--- src/rtl/bus_pkg.sv ---
// -----------------------------------------------------------------------------
// bus_pkg
// Shared definitions for the serial system bus arbiter.
//   arb_state_e  : arbiter FSM state encodings
//   SEL_W        : width of the master index / mux selects
//   MAX_MASTERS  : upper bound on requesting master ports
//   onehot()     : index -> one-hot mask of MAX_MASTERS bits
// -----------------------------------------------------------------------------
package bus_pkg;

  localparam int SEL_W       = 2;
  localparam int MAX_MASTERS = 4;

  typedef enum logic [2:0] {
    ARB_IDLE,
    ARB_BUSY,
    ARB_SPLIT,
    ARB_SPLIT_BUSY,
    ARB_RESUME
  } arb_state_e;

  function automatic logic [MAX_MASTERS-1:0] onehot(input logic [SEL_W-1:0] idx);
    return MAX_MASTERS'(1) << idx;
  endfunction

endpackage

--- src/rtl/bus_arbiter_rr_picker.sv ---
// -----------------------------------------------------------------------------
// rr_picker
// Combinational round-robin selector. Searches the eligible mask upward
// starting one past the previous winner, wrapping at NUM_MASTERS.
// Ports:
//   i_eligible  in   MAX_MASTERS  eligible requesters (bits >= NUM_MASTERS ignored)
//   i_last      in   SEL_W        previous winner
//   o_winner    out  SEL_W        selected index (0 when nothing eligible)
//   o_found     out  1            at least one requester was eligible
// -----------------------------------------------------------------------------
module rr_picker
  import bus_pkg::*;
#(
  parameter int NUM_MASTERS = 2
) (
  input  logic [MAX_MASTERS-1:0] i_eligible,
  input  logic [SEL_W-1:0]       i_last,
  output logic [SEL_W-1:0]       o_winner,
  output logic                   o_found
);

  always_comb begin
    int idx;
    // NOTE: every output of a combinational block gets a default before any
    // conditional assignment, otherwise synthesis infers a latch.
    o_winner = '0;
    o_found  = 1'b0;
    idx      = 0;
    // Offsets 1..NUM_MASTERS: the previous winner is considered last.
    for (int k = 1; k <= NUM_MASTERS; k++) begin
      idx = int'(i_last) + k;
      if (idx >= NUM_MASTERS) idx = idx - NUM_MASTERS;
      if (!o_found && i_eligible[SEL_W'(idx)]) begin
        o_found  = 1'b1;
        o_winner = SEL_W'(idx);
      end
    end
  end

endmodule

--- src/rtl/bus_arbiter.sv ---
// -----------------------------------------------------------------------------
// bus_arbiter
// Round-robin arbiter for the serial system bus with split-read support.
// A read whose slave raises ssplit is parked; interim writes from other
// masters may use the forward channel until the parked read resumes.
// Ports:
//   clk     in   1            bus clock
//   rst     in   1            synchronous active-high reset
//   breq    in   NUM_MASTERS  per-master request, held until transaction done
//   bmode   in   NUM_MASTERS  per-master mode: 0 = read, 1 = write
//   ssplit  in   1            OR of slave split lines
//   bgrant  out  NUM_MASTERS  one-hot forward-channel grant (or zero)
//   msel    out  SEL_W        forward-channel owner index (holds when idle)
//   rsel    out  SEL_W        return-channel receiver index
//   msplit  out  NUM_MASTERS  one-hot: this master's read is split/pending
//   bbusy   out  1            any grant active or any split pending
// All outputs are registered.
// -----------------------------------------------------------------------------
module bus_arbiter
  import bus_pkg::*;
#(
  parameter int NUM_MASTERS = 2
) (
  input  logic                   clk,
  input  logic                   rst,
  input  logic [NUM_MASTERS-1:0] breq,
  input  logic [NUM_MASTERS-1:0] bmode,
  input  logic                   ssplit,
  output logic [NUM_MASTERS-1:0] bgrant,
  output logic [SEL_W-1:0]       msel,
  output logic [SEL_W-1:0]       rsel,
  output logic [NUM_MASTERS-1:0] msplit,
  output logic                   bbusy
);

  // State and registered outputs
  arb_state_e             r_state;
  logic [NUM_MASTERS-1:0] r_bgrant;
  logic [SEL_W-1:0]       r_msel;
  logic [SEL_W-1:0]       r_rsel;
  logic [NUM_MASTERS-1:0] r_msplit;
  logic                   r_bbusy;
  logic [SEL_W-1:0]       r_split_idx;
  logic                   r_split_done;
  logic [SEL_W-1:0]       r_last;

  // Next-state values
  arb_state_e             w_state;
  logic [NUM_MASTERS-1:0] w_bgrant;
  logic [SEL_W-1:0]       w_msel;
  logic [SEL_W-1:0]       w_rsel;
  logic [NUM_MASTERS-1:0] w_msplit;
  logic                   w_bbusy;
  logic [SEL_W-1:0]       w_split_idx;
  logic                   w_split_done;
  logic [SEL_W-1:0]       w_last;

  // Requests widened to MAX_MASTERS so any SEL_W index is in range.
  logic [MAX_MASTERS-1:0] w_breq;
  logic [MAX_MASTERS-1:0] w_bmode;
  logic [MAX_MASTERS-1:0] w_eligible;
  logic [SEL_W-1:0]       w_pick;
  logic                   w_found;

  assign w_breq  = MAX_MASTERS'(breq);
  assign w_bmode = MAX_MASTERS'(bmode);

  // Only IDLE and SPLIT arbitrate. In SPLIT only writes from masters other
  // than the parked one may win, so the return channel stays free.
  always_comb begin
    w_eligible = '0;
    if (r_state == ARB_IDLE)
      w_eligible = w_breq;
    else if (r_state == ARB_SPLIT)
      w_eligible = w_breq & w_bmode & ~onehot(r_split_idx);
  end

  rr_picker #(
    .NUM_MASTERS (NUM_MASTERS)
  ) u_picker (
    .i_eligible (w_eligible),
    .i_last     (r_last),
    .o_winner   (w_pick),
    .o_found    (w_found)
  );

  always_comb begin
    w_state      = r_state;
    w_bgrant     = r_bgrant;
    w_msel       = r_msel;
    w_msplit     = r_msplit;
    w_split_idx  = r_split_idx;
    w_split_done = r_split_done;
    w_last       = r_last;

    unique case (r_state)
      ARB_IDLE: begin
        if (w_found) begin
          w_state  = ARB_BUSY;
          w_bgrant = NUM_MASTERS'(onehot(w_pick));
          w_msel   = w_pick;
          w_last   = w_pick;
        end
      end

      ARB_BUSY: begin
        // A split outranks a simultaneous request drop.
        if (ssplit) begin
          w_state      = ARB_SPLIT;
          w_bgrant     = '0;
          w_split_idx  = r_msel;
          w_msplit     = NUM_MASTERS'(onehot(r_msel));
          w_split_done = 1'b0;
        end else if (!w_breq[r_msel]) begin
          w_state  = ARB_IDLE;
          w_bgrant = '0;
        end
      end

      ARB_SPLIT: begin
        if (!ssplit) begin
          w_state  = ARB_RESUME;
          w_bgrant = NUM_MASTERS'(onehot(r_split_idx));
          w_msel   = r_split_idx;
          w_msplit = '0;
        end else if (w_found) begin
          w_state  = ARB_SPLIT_BUSY;
          w_bgrant = NUM_MASTERS'(onehot(w_pick));
          w_msel   = w_pick;
          w_last   = w_pick;
        end
      end

      ARB_SPLIT_BUSY: begin
        // Remember that the slave came out of split while the interim write
        // still owned the bus; a rising ssplit here cannot come from a write.
        if (!ssplit) w_split_done = 1'b1;
        if (!w_breq[r_msel]) begin
          w_bgrant = '0;
          w_state  = (r_split_done || !ssplit) ? ARB_RESUME : ARB_SPLIT;
        end
      end

      ARB_RESUME: begin
        // Arriving from SPLIT_BUSY the grant is still clear (release gap);
        // re-grant the parked master without moving the round-robin pointer.
        if (r_bgrant == '0) begin
          w_bgrant = NUM_MASTERS'(onehot(r_split_idx));
          w_msel   = r_split_idx;
          w_msplit = '0;
        end else if (!w_breq[r_msel]) begin
          w_state  = ARB_IDLE;
          w_bgrant = '0;
        end
      end

      default: begin
        w_state  = ARB_IDLE;
        w_bgrant = '0;
      end
    endcase

    // The parked master keeps the return channel for the whole split.
    w_rsel  = (w_state inside {ARB_SPLIT, ARB_SPLIT_BUSY, ARB_RESUME}) ? w_split_idx : w_msel;
    w_bbusy = (|w_bgrant) || (|w_msplit);
  end

  // NOTE: state registers use non-blocking assignments so every register
  // samples the pre-edge values, independent of statement order.
  always_ff @(posedge clk) begin
    if (rst) begin
      r_state      <= ARB_IDLE;
      r_bgrant     <= '0;
      r_msel       <= '0;
      r_rsel       <= '0;
      r_msplit     <= '0;
      r_bbusy      <= 1'b0;
      r_split_idx  <= '0;
      r_split_done <= 1'b0;
      r_last       <= SEL_W'(NUM_MASTERS - 1);
    end else begin
      r_state      <= w_state;
      r_bgrant     <= w_bgrant;
      r_msel       <= w_msel;
      r_rsel       <= w_rsel;
      r_msplit     <= w_msplit;
      r_bbusy      <= w_bbusy;
      r_split_idx  <= w_split_idx;
      r_split_done <= w_split_done;
      r_last       <= w_last;
    end
  end

  assign bgrant = r_bgrant;
  assign msel   = r_msel;
  assign rsel   = r_rsel;
  assign msplit = r_msplit;
  assign bbusy  = r_bbusy;

endmodule

--- config.mk ---
export PLATFORM = ihp-sg13g2
export DESIGN_NAME = bus_arbiter
export DESIGN_NICKNAME = d
export VERILOG_FILES = /design/src/rtl/bus_pkg.sv /design/src/rtl/bus_arbiter_rr_picker.sv /design/src/rtl/bus_arbiter.sv
export SDC_FILE = /design/constraint.sdc
export NUM_CORES = 1
export LEC_CHECK = 0
export BUFFER_PORTS_ARGS = -buffer_cell sg13g2_buf_2
export CAP_MARGIN = 20
export CORE_AREA = 20 20 83 86
export CTS_CLUSTER_SIZE = 7
export DETAILED_ROUTE_END_ITERATION = 16
export DIE_AREA = 0 0 103 106
export PLACE_DENSITY = 0.68
export REMOVE_ABC_BUFFERS = 1
export SLEW_MARGIN = 15
export SYNTH_ARGS = -nofsm -noshare
export SYNTH_HDL_FRONTEND = slang
export SYNTH_SLANG_ARGS = --single-unit
--- constraint.sdc ---
create_clock -name clk -period 1.6 [get_ports clk]
set_input_delay 0.4 -clock clk [delete_from_list [all_inputs] [get_ports clk]]
set_output_delay 0.4 -clock clk [all_outputs]
set_load 0.02 [all_outputs]
== Yosys cells after proc, flatten, opt, wreduce, memory -nomap -nowiden ==
Index checks and enable logic that the tools add are counted.

* Output and inout bits: 9
* Bits in registers: 17
* Input port bits: 7

* $lt $le $gt $ge: 5
* Reduce and logical (&&, ||, !) cells: 14
* $add $sub $neg: 4
* Bitwise operators: 3
* Shift operators: 3
* Mux-type cells: 48
* Eq/ne operators: 10

{| class="wikitable"
|+ Operators by type and width
! operator !! count
|-
| 2-bit 2-to-1 mux || 20
|-
| 3-bit 2-to-1 mux || 8
|-
| 3-bit case mux with 5 select lines || 1
|-
| 3-bit by 2-bit equality test with 1-bit output, second input constant || 4
|-
| 2-bit case mux with 3 select lines || 2
|-
| 2-bit case mux with 5 select lines || 1
|-
| 1-bit 2-to-1 mux || 9
|-
| 2-bit by 4-bit < comparator with 1-bit output, second input constant || 2
|-
| 4-bit 2-to-1 mux || 2
|-
| 1-bit binary-select mux with 2-bit select || 3
|-
| 3-bit equality test, second input constant || 2
|-
| 3-bit by 2-bit greater-or-equal comparator with 1-bit output, second input constant || 2
|-
| 2-bit != test, second input constant || 3
|-
| 2-bit by 4-bit bitwise AND with 4-bit output || 1
|-
| 4-bit inverter || 1
|-
| 2-bit case mux with 2 select lines || 1
|-
| 2-bit nonzero test || 2
|-
| 2-bit OR reduction || 2
|-
| 1-bit by 2-bit left shift with 2-bit output, first input constant || 2
|-
| 1-bit by 2-bit left shift with 4-bit output, first input constant || 1
|-
| 2-bit subtractor, second input constant || 2
|-
| 2-bit by 1-bit adder with 3-bit output, second input constant || 1
|-
| 2-bit by 2-bit adder with 3-bit output, second input constant || 1
|-
| 3-bit by 1-bit equality test with 1-bit output, second input constant || 1
|-
| 11 further kinds || 13
|}

== Logic depth before layout (Yosys ltp) ==
Gate-level depths: netlist (run 1).

* Word-level depth: 18
* Mapped depth: 7
* Depth with buffers taken out: 6

== Modules after synthesis ==
Synthesis (run 1) repeated with hierarchy kept, for this count alone.

* Cells, all modules: 143
* Area, all modules: 2026.6 sq um

{| class="wikitable"
|+ By module, submodules not included
! module !! seq. area each (sq um) !! area an instance (sq um) !! cells each !! times used
|-
| bus_arbiter || 832.8 || 1890.6 || 129 || 1
|-
| rr_picker || 0.0 || 136.1 || 14 || 1
|}

== Worst setup path after synthesis (run 1) ==
Ideal clock, no wire load.

* Path type: in2reg
* Start point: input breq[0]
* End point: register r_rsel[1], in the netlist rsel[1]
* Required time: 1.474 ns
* Cell stages on the path: 6
* Setup time: 0.126 ns
* Path slack: 0.401 ns
* Data arrival time: 1.073 ns
* Cell sequence: mux2_1 and2_1 a221oi_1 nand2b_2 mux2_1 a21oi_2

* Cells in the longest elaborated chain, start to end: 17

{| class="wikitable"
|+ Ends and longest elaborated chain
! item !! line !! source
|-
| start: declaration || bus_arbiter.sv:26 || <nowiki>input logic [NUM_MASTERS-1:0] breq,</nowiki>
|-
| 2-bit bitwise AND || bus_arbiter.sv:75 || <nowiki>w_eligible = w_breq & w_bmode & ~onehot(r_split_idx);</nowiki>
|-
| 2-bit by 4-bit bitwise AND with 4-bit output || bus_arbiter.sv:75 ||
|-
| 4-bit 2-to-1 mux || bus_arbiter.sv:74 || <nowiki>else if (r_state == ARB_SPLIT)</nowiki>
|-
| 4-bit 2-to-1 mux || bus_arbiter.sv:72 || <nowiki>if (r_state == ARB_IDLE)</nowiki>
|-
| 1-bit binary-select mux with 2-bit select || bus_arbiter_rr_picker.sv:33 || <nowiki>if (!o_found && i_eligible[SEL_W'(idx)]) begin</nowiki>
|-
| 1-bit 2-to-1 mux (not written as such) (2 in series) || bus_arbiter_rr_picker.sv:33 ||
|-
| 1-bit 2-to-1 mux || bus_arbiter_rr_picker.sv:33 ||
|-
| 1-bit zero test || bus_arbiter_rr_picker.sv:33 ||
|-
| 1-bit logical AND || bus_arbiter_rr_picker.sv:33 ||
|-
| 1-bit 2-to-1 mux || bus_arbiter_rr_picker.sv:33 ||
|-
| 3-bit 2-to-1 mux || bus_arbiter.sv:126 || <nowiki>end else if (w_found) begin</nowiki>
|-
| 3-bit 2-to-1 mux || bus_arbiter.sv:121 || <nowiki>if (!ssplit) begin</nowiki>
|-
| 3-bit case mux with 5 select lines || bus_arbiter.sv:96 || <nowiki>unique case (r_state)</nowiki>
|-
| 3-bit by 2-bit equality test with 1-bit output / 3-bit equality test (equally long branches) || bus_arbiter.sv:164 || <nowiki>w_rsel = (w_state inside {ARB_SPLIT, ARB_SPLIT_BUSY, ARB_RESUME}) ? w_split_idx : w_msel;</nowiki>
|-
| 3-bit nonzero test || bus_arbiter.sv:164 ||
|-
| 2-bit 2-to-1 mux * || bus_arbiter.sv:164 ||
|-
| end signal: assignment || bus_arbiter.sv:185 || <nowiki>r_rsel <= w_rsel;</nowiki>
|-
| end: declaration || bus_arbiter.sv:40 || <nowiki>logic [SEL_W-1:0] r_rsel;</nowiki>
|}

Every way passes the cells marked *; elsewhere a longest branch is shown, timed or not. The select of a mux whose other input is x is not followed.
A chain may end at the register's enable or synchronous reset.

== Worst setup path after layout (run 1) ==
* Start point: register r_state[2]
* End point: register r_rsel[1], in the netlist rsel[1]

* Cells in the longest elaborated chain, start to end: 16

{| class="wikitable"
|+ Ends and longest elaborated chain
! item !! line !! source
|-
| start: declaration || bus_arbiter.sv:37 || <nowiki>arb_state_e r_state;</nowiki>
|-
| start signal: assignment || bus_arbiter.sv:182 || <nowiki>r_state <= w_state;</nowiki>
|-
| 3-bit by 2-bit equality test with 1-bit output || bus_arbiter.sv:74, bus_arbiter.sv:96 ||
|-
| 4-bit 2-to-1 mux || bus_arbiter.sv:74 ||
|-
| 4-bit 2-to-1 mux || bus_arbiter.sv:72 ||
|-
| 1-bit binary-select mux with 2-bit select || bus_arbiter_rr_picker.sv:33 ||
|-
| 1-bit 2-to-1 mux (not written as such) (2 in series) || bus_arbiter_rr_picker.sv:33 ||
|-
| 1-bit 2-to-1 mux || bus_arbiter_rr_picker.sv:33 ||
|-
| 1-bit zero test || bus_arbiter_rr_picker.sv:33 ||
|-
| 1-bit logical AND || bus_arbiter_rr_picker.sv:33 ||
|-
| 1-bit 2-to-1 mux || bus_arbiter_rr_picker.sv:33 ||
|-
| 3-bit 2-to-1 mux || bus_arbiter.sv:126 ||
|-
| 3-bit 2-to-1 mux || bus_arbiter.sv:121 ||
|-
| 3-bit case mux with 5 select lines || bus_arbiter.sv:96 ||
|-
| 3-bit by 2-bit equality test with 1-bit output / 3-bit equality test (equally long branches) || bus_arbiter.sv:164 ||
|-
| 3-bit nonzero test || bus_arbiter.sv:164 ||
|-
| 2-bit 2-to-1 mux * || bus_arbiter.sv:164 ||
|}

Marks and branches as above.

==> flow_summary_export.csv, run 1 <==
group,metric,value,unit
floorplanning,fp.dieW,103,um
timing,hold_viol_final,0,
place,port_buffers,15,
critical_path,path_common_cell,"mux2_1",
logic_synthesis,synth_area,1830,um^2
logic_synthesis,ys_warn_count,1,
routing,final_antenna_net_count,0,
routing,drtIter0Drc,58,
routing,wl,3410,um
place,dp_slack,204,ps
clock_network,htreeDepth,2,
logic_synthesis,syn_area_per_cell,15.5,um^2
global_route,grtUsageTotal,4.88,%
critical_path,crit_family,"compound AO/OA/AOI/OAI gates",
routing,wl_per_cell,22.0,um
timing,skew,13.3,ps
floorplanning,start_util,48.4,%
timing,setup_ws,328,ps
logic_synthesis,synth-seq-cells,16,
global_route,grt_pass1_wl,5700,um
timing,tightestPinTransition,225,ps
floorplanning,fp.dieArea,10900,um^2
critical_path,crit_required,1680,ps
timing,slew_viol_final,0,
worst_hold_path,worstHoldPathType,"flop to flop",
clock_network,cts_setup_buffers,0,
power_and_ir_drop,peakVddDrop,2160,uV
run,drv_cap,0,
floorplanning,core_area,3770,um^2
floorplanning,fp-row-count,16,
logic_synthesis,synthCells,118,
finish,area_growth,13.4,%
critical_path,critPathKind,"flop to flop",
global_route,grt-ovfl-total,0,
timing,post-route-min-period,1270,ps
clock_network,cts_buffers,5,
clock_network,cts_buffer_depth,2,
critical_path,crit_arrival,1350,ps
clock_network,post_cts_resized,0,
global_route,antenna_found_initial,0,
clock_network,cts-root-buf,"buf_2",
clock_network,clk_transition_reported_paths,60,ps
timing,finalSetupTns,0,ps
timing,slew_headroom,91.0,%
routing,vias_per_cell,5.95,
clock_network,ctsHoldBuffers,0,
critical_path,crit_path_end_kind,"flop",
critical_path,slowest_stage,"dfrbpq_1",
timing,setup_viol,0,
timing,grt_setup_unrepaired,"false",
logic_synthesis,yosysSeqAreaShare,42.9,%
routing,num_vias,923,
global_route,grt_max_degree,9,
finish,diodes,0,
logic_synthesis,synth_cell_types,30,
power_and_ir_drop,powerDensity,454,nW/um^2
floorplanning,tapcell.inserted,0,
timing,fin_crit_sh,79.5,%
routing,drt-pass1-iter-count,4,
floorplanning,io_pins,16,
global_route,grt_pass1_vias,950,
timing,fmax,0.786,GHz
clock_network,cts_tree,"done",
critical_path,critPathMaxFanout,8,
clock_network,cts_num_sinks,16,
critical_path,cp_cell_sequence,"buf_2, inv_8, mux2_1, a221oi_1, nand2b_2, mux2_1, a21oi_2",
place,post-dp-hpwl,2760,um
clock_network,clock_latency,200,ps
routing,drc,0,
critical_path,cp_num_buf_inv,2,
critical_path,startpoint_type,"flop",
floorplanning,die-height,106,um
power_and_ir_drop,p_leak,112,nW
status,outcome,"finished, final reports clean",
finish,fin_nets,164,
finish,layout-drive-gt1-share,17.4,%
critical_path,critPathMaxStageDelay,270,ps
timing,fanout_violations,0,
place,place.gp.congestion,0.504,
-- flip-flops by register name, indices dropped and copies added (netlist names) --
signal	cells
r_split_idx	2
rsel	2
msplit	2
msel	2
r_last	1
r_split_done	1
r_state	3
bbusy	1
bgrant	2
-- stage by stage --
stage               power (mW)  instance area [um^2]  util [%]  hold slack, ps  std cells
finish                   0.941                  2070      54.9             351        155
global route             0.983                  2070      54.9             353        155
CTS                      0.944                  2070      54.9             352        155
detailed placement       0.791                  2030      53.7             335        150
global placement         0.788                  2030      53.7             338        150
floorplan                0.731                  1850         -             304        129
-- layout by cell type (no fill, tap or decap) --
cell	n
or2_1	3
nor2_1	10
or3_1	1
buf_2	21
dfrbpq_1	16
nor2b_2	1
o21ai_1	6
a21oi_2	1
buf_1	5
and2_1	7
and3_2	1
mux2_1	4
nor3_1	2
nand2b_2	1
a21o_1	3
nand3b_1	2
nand4_1	1
nand2b_1	4
inv_1	7
or3_2	1
a22oi_1	9
inv_8	1
tiehi	16
nor2b_1	7
a221oi_1	2
nand3_1	5
a21oi_1	12
nand2_1	6
-- power breakdown --
group | internal [mW] | switching (mW)
logic | 0.0805 | 0.101
clock network | 0.0619 | 0.0951
registers | 0.581 | 0.0211
-- layer usage --
metal / global-route usage (%) / part of all wire (%) / wire, um
Metal3: 7.41 / 44 / 1490
Metal4: 0.0920 / 3.9 / 133
Metal5: 0 / 0 / 0
Metal2: 12.9 / 52 / 1780
-- area by class of cell --
| cell class | count | area, um^2 |
|---|---|---|
| inverters | 8 | 56.2 |
| clock buffers | 5 | 45.4 |
| repair buffers | 21 | 181 |
| tie cells | 16 | 116 |
| fillers | 232 | 1700 |
| multi-input cells | 89 | 889 |
| flip-flops and latches | 16 | 784 |
-- path summary, 6_finish.rpt --
check / endpoint / depth (start not counted) / start / slack, ps
max: rsel[1] / 7 / r_state[2] / 330
min reg2reg: msplit[0] / 2 / msplit[0] / 350
min: msplit[0] / 2 / msplit[0] / 350
max reg2reg: rsel[1] / 7 / r_state[2] / 330
-- worst min-delay path: stages, from the launching register on --
cell and delay [ps]:
dfrbpq_1 200, a22oi_1 80, nor2_1 40
-- cell usage after synthesis --
| cell type | n | share of area (%) |
|---|---|---|
| a21o_1 | 3 | 2.1 |
| a21oi_1 | 12 | 6.0 |
| a21oi_2 | 1 | 0.79 |
| a221oi_1 | 2 | 1.6 |
| a22oi_1 | 9 | 5.3 |
| and2_1 | 7 | 3.5 |
| and3_2 | 1 | 0.70 |
| buf_1 | 1 | 0.40 |
| buf_16 | 1 | 2.5 |
| buf_4 | 1 | 0.79 |
| buf_8 | 1 | 1.3 |
| dfrbpq_1 | 16 | 43 |
| inv_1 | 7 | 2.1 |
| inv_8 | 1 | 0.99 |
| mux2_1 | 4 | 4.0 |
| nand2_1 | 6 | 2.4 |
| nand2b_1 | 4 | 2.0 |
| nand2b_2 | 1 | 0.79 |
| nand3_1 | 5 | 2.5 |
| nand3b_1 | 2 | 1.4 |
| nand4_1 | 1 | 0.60 |
| nor2_1 | 10 | 4.0 |
| nor2b_1 | 7 | 3.5 |
| nor2b_2 | 1 | 0.70 |
| nor3_1 | 2 | 0.99 |
| o21ai_1 | 6 | 3.0 |
| or2_1 | 3 | 1.5 |
| or3_1 | 1 | 0.70 |
| or3_2 | 1 | 0.79 |
| tiehi | 1 | 0.40 |
-- cells by family after synthesis --
group | count (synthesis) | synth area share (%)
other | 1 | 0.397
flip-flops | 16 | 42.9
AND/OR/NAND/NOR | 52 | 25.9
buffers and inverters | 12 | 8.05
multiplexers | 4 | 3.97
AO/OA/AOI/OAI | 33 | 18.8
No activity file was read; power rests on OpenSTA's default activity.
==> run 2, diff against run 1 <==
PLACE_DENSITY = 0.71   (was 0.68)
clock period = 1.1 ns   (was 1.6 ns; I/O delays follow)
==> run 2 against run 1 <==
  * The flow now finishes with violations (setup timing)
  * Sequential power is 46% higher
  * Power is 54% higher
  * Clock power is 34% higher
  * Worst hold slack worse by 60 ps
  * Largest power group unchanged
==> flow_summary_export.csv, run 2 (synthesis gave the netlist of run 1 again) <==
group,metric,value,unit
global_route,antenna_found_initial,0,
place,post-dp-hpwl,3040,um
timing,grt_setup_unrepaired,"true",
power_and_ir_drop,peakVddDrop,10100,uV
global_route,grt_max_degree,9,
place,dp_cells,189,
timing,slew_viol_final,0,
finish,largest_reg_flops,3,
timing,slew_headroom,92.8,%
timing,finalSetupTns,-77.4,ps
critical_path,slowest_stage,"dfrbpq_2",
timing,setup_viol,2,
floorplanning,io_pins,16,
routing,wl,3840,um
clock_network,cts-root-buf,"buf_2",
timing,fmax,0.878,GHz
place,port_buffers,15,
run,drv_cap,0,
critical_path,critPathKind,"flop to flop",
floorplanning,core_area,3770,um^2
routing,vias_per_cell,5.28,
place,place_area,2320,um^2
finish,layout-drive-gt1-share,23.9,%
floorplanning,die-height,106,um
floorplanning,fp.dieW,103,um
floorplanning,tapcell.inserted,0,
status,violations,"setup timing",
power_and_ir_drop,sw_frac_of_total,22.9,%
floorplanning,fp-row-count,16,
worst_hold_path,min_to,"bgrant[1]",
finish,diodes,0,
power_and_ir_drop,p_leak,90.4,nW
critical_path,crit_arrival,1190,ps
timing,setup_ws,-38.9,ps
power_and_ir_drop,p_switching,0.332,mW
clock_network,cts_num_sinks,16,
critical_path,reg2reg_setup_slack,-40,ps
critical_path,crit_required,1150,ps
finish,mostFrequentLayoutCell,"buf_1",
floorplanning,start_util,48.4,%
place,place.gp.congestion,0.491,
finish,fin_nets,206,
power_and_ir_drop,clock_power_share,14.6,%
critical_path,critPathMaxStageDelay,240,ps
timing,post-route-min-period,1140,ps
timing,fanout_violations,0,
global_route,grt-ovfl-total,0,
clock_network,clock_latency,180,ps
power_and_ir_drop,pwr-share-comb,25.0,%
clock_network,htreeDepth,2,
timing,hold_viol_final,0,
critical_path,r2r-start,"r_state[1]",
global_route,grt_pass1_wl,6490,um
floorplanning,fp.dieArea,10900,um^2
finish,final_area,2450,um^2
global_route,grt_pass1_vias,1124,
critical_path,startpoint_type,"flop",
critical_path,cp_cell_sequence,"nor2b_2, buf_2, nor3_1, and3_2, o21ai_1, a21o_1, a21oi_1",
worst_hold_path,worstHoldPathType,"input port to flop",
timing,skew,5.08,ps
clock_network,ctsHoldBuffers,0,
finish,final_cell_mix,"buf_1 (41), buf_2 (26), tiehi (16)",
worst_hold_path,hold_depth,2,
power_and_ir_drop,powerDensity,592,nW/um^2
routing,drtIter0Drc,70,
finish,top_register,"r_state",
clock_network,cts_tree,"done",
power_and_ir_drop,p_seq_share,60.4,%
routing,drt-pass1-iter-count,4,
critical_path,crit_path_end_kind,"flop",
critical_path,r2r-end,"rsel[0]",
critical_path,critPathMaxFanout,7,
status,outcome,"finished with violations",
routing,num_vias,1040,
clock_network,clk_transition_reported_paths,50,ps
finish,finalNonFillerCells,197,
routing,drc,0,
finish,area_growth,34.1,%
worst_hold_path,hp-start,"rst",
critical_path,ff2ff_path_depth,7,
power_and_ir_drop,p_int,1.12,mW
routing,final_antenna_net_count,0,
clock_network,cts_buffers,5,
routing,wl_per_cell,19.5,um
global_route,grtUsageTotal,5.47,%
clock_network,cts_buffer_depth,2,
timing,fin_crit_sh,104,%
timing,tightestPinTransition,181,ps
## run 2: cell count changes in the layout (fill, tap and decap cells not counted), moves of 2 or more
cell	before	now
a21oi_1	12	10
a21oi_2	1	3
buf_1	5	41
buf_2	21	26
dfrbpq_1	16	12
dfrbpq_2	0	4
nor2_1	10	8
nor2_2	0	2
nor2b_1	7	5
nor2b_2	1	3
## run 2: worst max path at each step
stage / depth (start not counted) / slack (ps) / end / from
6_report: 7 / -40 / rsel[0] / r_state[1]
3_5_place_dp: 7 / -120 / rsel[1] / ssplit
4_1_cts: 6 / -8 / rsel[1] / r_state[1]
3_3_place_gp: 7 / -100 / rsel[1] / breq[0]
5_1_grt: 7 / -100 / rsel[0] / r_state[1]
2_1_floorplan: 6 / -30 / rsel[1] / msel[0]
## run 2: layer usage
metal   vias to the layer above  wire length [um]  track usage, %
Metal3                       31              1640            8.20
Metal4                        0               155           0.414
Metal1                      567                 -               -
Metal5                        -                 0               0
Metal2                      442              2040            14.3
## run 2: layout make-up
cell class                      count  area, um^2
Multi-Input combinational cell     89         927
Clock buffer                        5        45.4
Sequential cell                    16         791
Tie cell                           16         116
Timing Repair Buffer               63         512
Fill cell                         220        1320
Inverter                            8        58.1
## run 2: timing repair
item | in CTS | in global routing
gates cloned | 0 | 0
pin swaps | 4 | 9
hold endpoints to repair | 0 | 0
endpoints found under the setup margin | 8 | 8
gates resized for setup | 7 | 12
setup buffers | 1 | 2
## run 2: power by group through the flow
| stage | combinational [mW] | clock (mW) | sequential, mW |
|---|---|---|---|
| after global placement | 0.327 | 0 | 0.880 |
| after CTS | 0.340 | 0.219 | 0.873 |
| after detailed placement | 0.333 | 0 | 0.880 |
| after global routing | 0.404 | 0.251 | 0.880 |
| after floorplan | 0.161 | 0 | 0.902 |
| final | 0.363 | 0.211 | 0.877 |
## run 2: critical path, delay by kind of cell, from the launching register on
family / cells / cell delay [ps]
AOI/OAI and AO/OA: 3 / 280
buffers and inverters: 1 / 80
DFF: 1 / 240
and+or+nand+nor: 3 / 410
## run 2: stage by stage
step | total power, mW | setup slack (ps) | util (%) | hold WS (ps)
CTS | 1.43 | -7.90 | 63.2 | 281
detailed placement | 1.21 | -119 | 61.3 | 326
global route | 1.53 | -100 | 64.9 | 270
global placement | 1.21 | -101 | 61.3 | 319
finish | 1.45 | -38.9 | 64.9 | 290
floorplan | 1.06 | -32.2 | - | 304
==> run 3, diff against run 2 <==
CORE_AREA = unset   (was 20 20 83 86)
CORE_MARGIN = 20   (was unset)
CORE_UTILIZATION = 50   (was unset)
DIE_AREA = unset   (was 0 0 103 106)
PLACE_DENSITY = 0.74   (was 0.71)
SYNTH_HIERARCHICAL = 1   (was unset)
==> run 3 against run 2 <==
  * The flow still finishes with violations (setup timing)
  * Final area up 16%
  * Non-clock buffer count unchanged
  * Sequential power up 8.1%
  * Critical path type unchanged
  * Via count up 18%
  * Largest power group unchanged
  * Flip-flop and latch count up 1
  * Synthesized cell count up 21%
  * Worst hold slack worse by 46 ps
  * Fmax down 17%
==> flow_summary_export.csv, run 3 <==
group,metric,value,unit
routing,wl_metal4,336,um
finish,area_growth,40.4,%
finish,mostFrequentLayoutCell,"buf_1",
clock_network,ctsHoldBuffers,0,
floorplanning,fp.dieArea,10700,um^2
routing,drc,0,
timing,post-route-min-period,1380,ps
clock_network,clk_transition_reported_paths,60,ps
routing,drtIter0Drc,104,
clock_network,cts_buffers,5,
clock_network,htreeDepth,2,
critical_path,critPathMaxFanout,3,
finish,top_register,"r_state",
floorplanning,fp.dieW,104,um
routing,wl_metal2,2480,um
global_route,grtUsageTotal,5.98,%
floorplanning,io_pins,16,
logic_synthesis,synth.largest_area_cell,"dfrbpq_1",
finish,layout-drive-gt1-share,22.7,%
routing,vias_per_cell,5.35,
logic_synthesis,synth-seq-cells,17,
status,violations,"setup timing",
routing,drt-pass1-iter-count,4,
logic_synthesis,synth_common_cells,"a21oi_1 (19), dfrbpq_1 (17), o21ai_1 (15)",
finish,fin_nets,235,
routing,dr_wl_metal3,1680,um
floorplanning,core_area,3830,um^2
global_route,grt_pass1_vias,1172,
power_and_ir_drop,peakVddDrop,4320,uV
timing,hold_viol_final,0,
critical_path,reg2reg_setup_slack,-280,ps
place,port_buffers,15,
global_route,grt_pass1_wl,7020,um
clock_network,clock_latency,190,ps
global_route,grt-ovfl-total,0,
logic_synthesis,ys_warn_count,4,
floorplanning,die-height,104,um
routing,num_vias,1226,
clock_network,cts_tree,"done",
finish,finalNonFillerCells,229,
critical_path,crit_path_end_kind,"flop",
timing,fin_crit_sh,125,%
place,place_area,2560,um^2
timing,tightestPinTransition,217,ps
timing,fanout_violations,0,
timing,setup_ws,-278,ps
critical_path,critPathKind,"flop to flop",
floorplanning,start_util,52.9,%
routing,wl_per_cell,19.7,um
logic_synthesis,synthCells,143,
power_and_ir_drop,powerDensity,612,nW/um^2
logic_synthesis,synthTopCellsByArea,"dfrbpq_1 (41%), a21oi_1 (8.5%), o21ai_1 (6.7%), nand2_1 (5.0%), nand2b_1 (4.9%)",
place,post-dp-hpwl,3410,um
floorplanning,tapcell.inserted,0,
worst_hold_path,worstHoldPathType,"input port to flop",
timing,fmax,0.726,GHz
place,place.gp.congestion,0.492,
timing,slew_headroom,91.3,%
logic_synthesis,synth_area,2030,um^2
place,dp_cells,214,
timing,slew_viol_final,0,
global_route,antenna_found_initial,0,
finish,utilization,74.2,%
status,outcome,"finished with violations",
routing,wl,4500,um
critical_path,crit_arrival,1460,ps
clock_network,cts_num_sinks,17,
timing,skew,7.25,ps
logic_synthesis,synth_top_area_share,41.1,%
finish,diodes,0,
floorplanning,fp-row-count,16,
clock_network,cts-root-buf,"buf_2",
logic_synthesis,synth_cell_types,30,
timing,setup_viol,10,
routing,final_antenna_net_count,0,
power_and_ir_drop,p_leak,80.1,nW
place,dp_slack,-372,ps
logic_synthesis,yosysSeqAreaShare,41.1,%
logic_synthesis,synth_ff_type,"dfrbpq_1",
run,drv_cap,0,
clock_network,cts_buffer_depth,2,
timing,grt_setup_unrepaired,"true",
finish,final_cell_mix,"buf_1 (38), buf_2 (23), tiehi (17)",
logic_synthesis,syn_area_per_cell,14.2,um^2
power_and_ir_drop,power,1.74,mW
critical_path,startpoint_type,"flop",
global_route,grt_max_degree,9,
logic_synthesis,synth.most_common_cell,"a21oi_1",
critical_path,crit_required,1180,ps
finish,final_area,2840,um^2
finish,largest_reg_flops,3,
-- run 3: cell count changes after synthesis, sizes merged, moves of 6 or more --
cell / previous run / this run
o21ai: 6 / 15
a22oi: 9 / 1
nand2: 6 / 14
nand2b: 5 / 12
a21oi: 13 / 19
-- run 3: stage by stage --
step	TNS, ps	hold WS, ps
final	-2070	244
after global routing	-2830	236
after CTS	-1460	237
after detailed placement	-3210	324
after global placement	-2840	307
after floorplan	-3490	291
-- run 3: area by class of cell --
type / instances / area (um^2)
Clock buffer: 5 / 45.4
Inverter: 7 / 38.1
Multi-Input combinational cell: 111 / 1120
Sequential cell: 17 / 840
Clock inverter: 3 / 16.3
Timing Repair Buffer: 63 / 617
Fill cell: 181 / 987
Tie cell: 23 / 167
-- run 3: per-layer routing --
| layer | part of all wire (%) | up-vias | global-route usage (%) |
|---|---|---|---|
| Metal4 | 7.5 | 2 | 0.366 |
| Metal1 | - | 650 | - |
| Metal2 | 55 | 520 | 16.9 |
| Metal5 | 0.022 | - | 0 |
| Metal3 | 37 | 54 | 7.97 |
-- run 3: final timing paths --
| check | from | to | cells past startpoint |
|---|---|---|---|
| setup / recovery | r_state[2] | msel[0] | 11 |
| hold / removal | rst | msel[0] | 2 |
| setup reg to reg | r_state[2] | msel[0] | 11 |
| hold reg to reg | msplit[1] | msplit[1] | 2 |
-- run 3: worst max-delay path, cell delays in order, from the launching register on --
cell and delay, ps:
dfrbpq_2 210, nor2_2 100, nand2_2 80, a21oi_2 100, nor3_2 70, nor3_2 110, nor2_1 50, a221oi_1 220
nor2b_1 70, a221oi_1 120, buf_1 110, nor2_1 30
-- run 3: cell families (layout without fill, tap and decap cells) --
family | count (synthesis) | in the layout | share of synthesized area [%]
compound gates | 39 | 39 | 18.6
buf+inv | 13 | 78 | 5.46
flops | 17 | 17 | 41.1
mux | 4 | 4 | 3.58
other cells | 2 | 23 | 0.716
simple gates | 68 | 68 | 30.5
-- run 3: power by group --
group	internal [mW]	switching (mW)
logic	0.262	0.286
clock network	0.0985	0.146
registers	0.922	0.0261
-- run 3: what timing repair did --
item	4_1_cts	5_1_grt
endpoints found under the setup margin	15	13
setup buffers	8	2
resized for setup	18	14
pin swaps	17	9
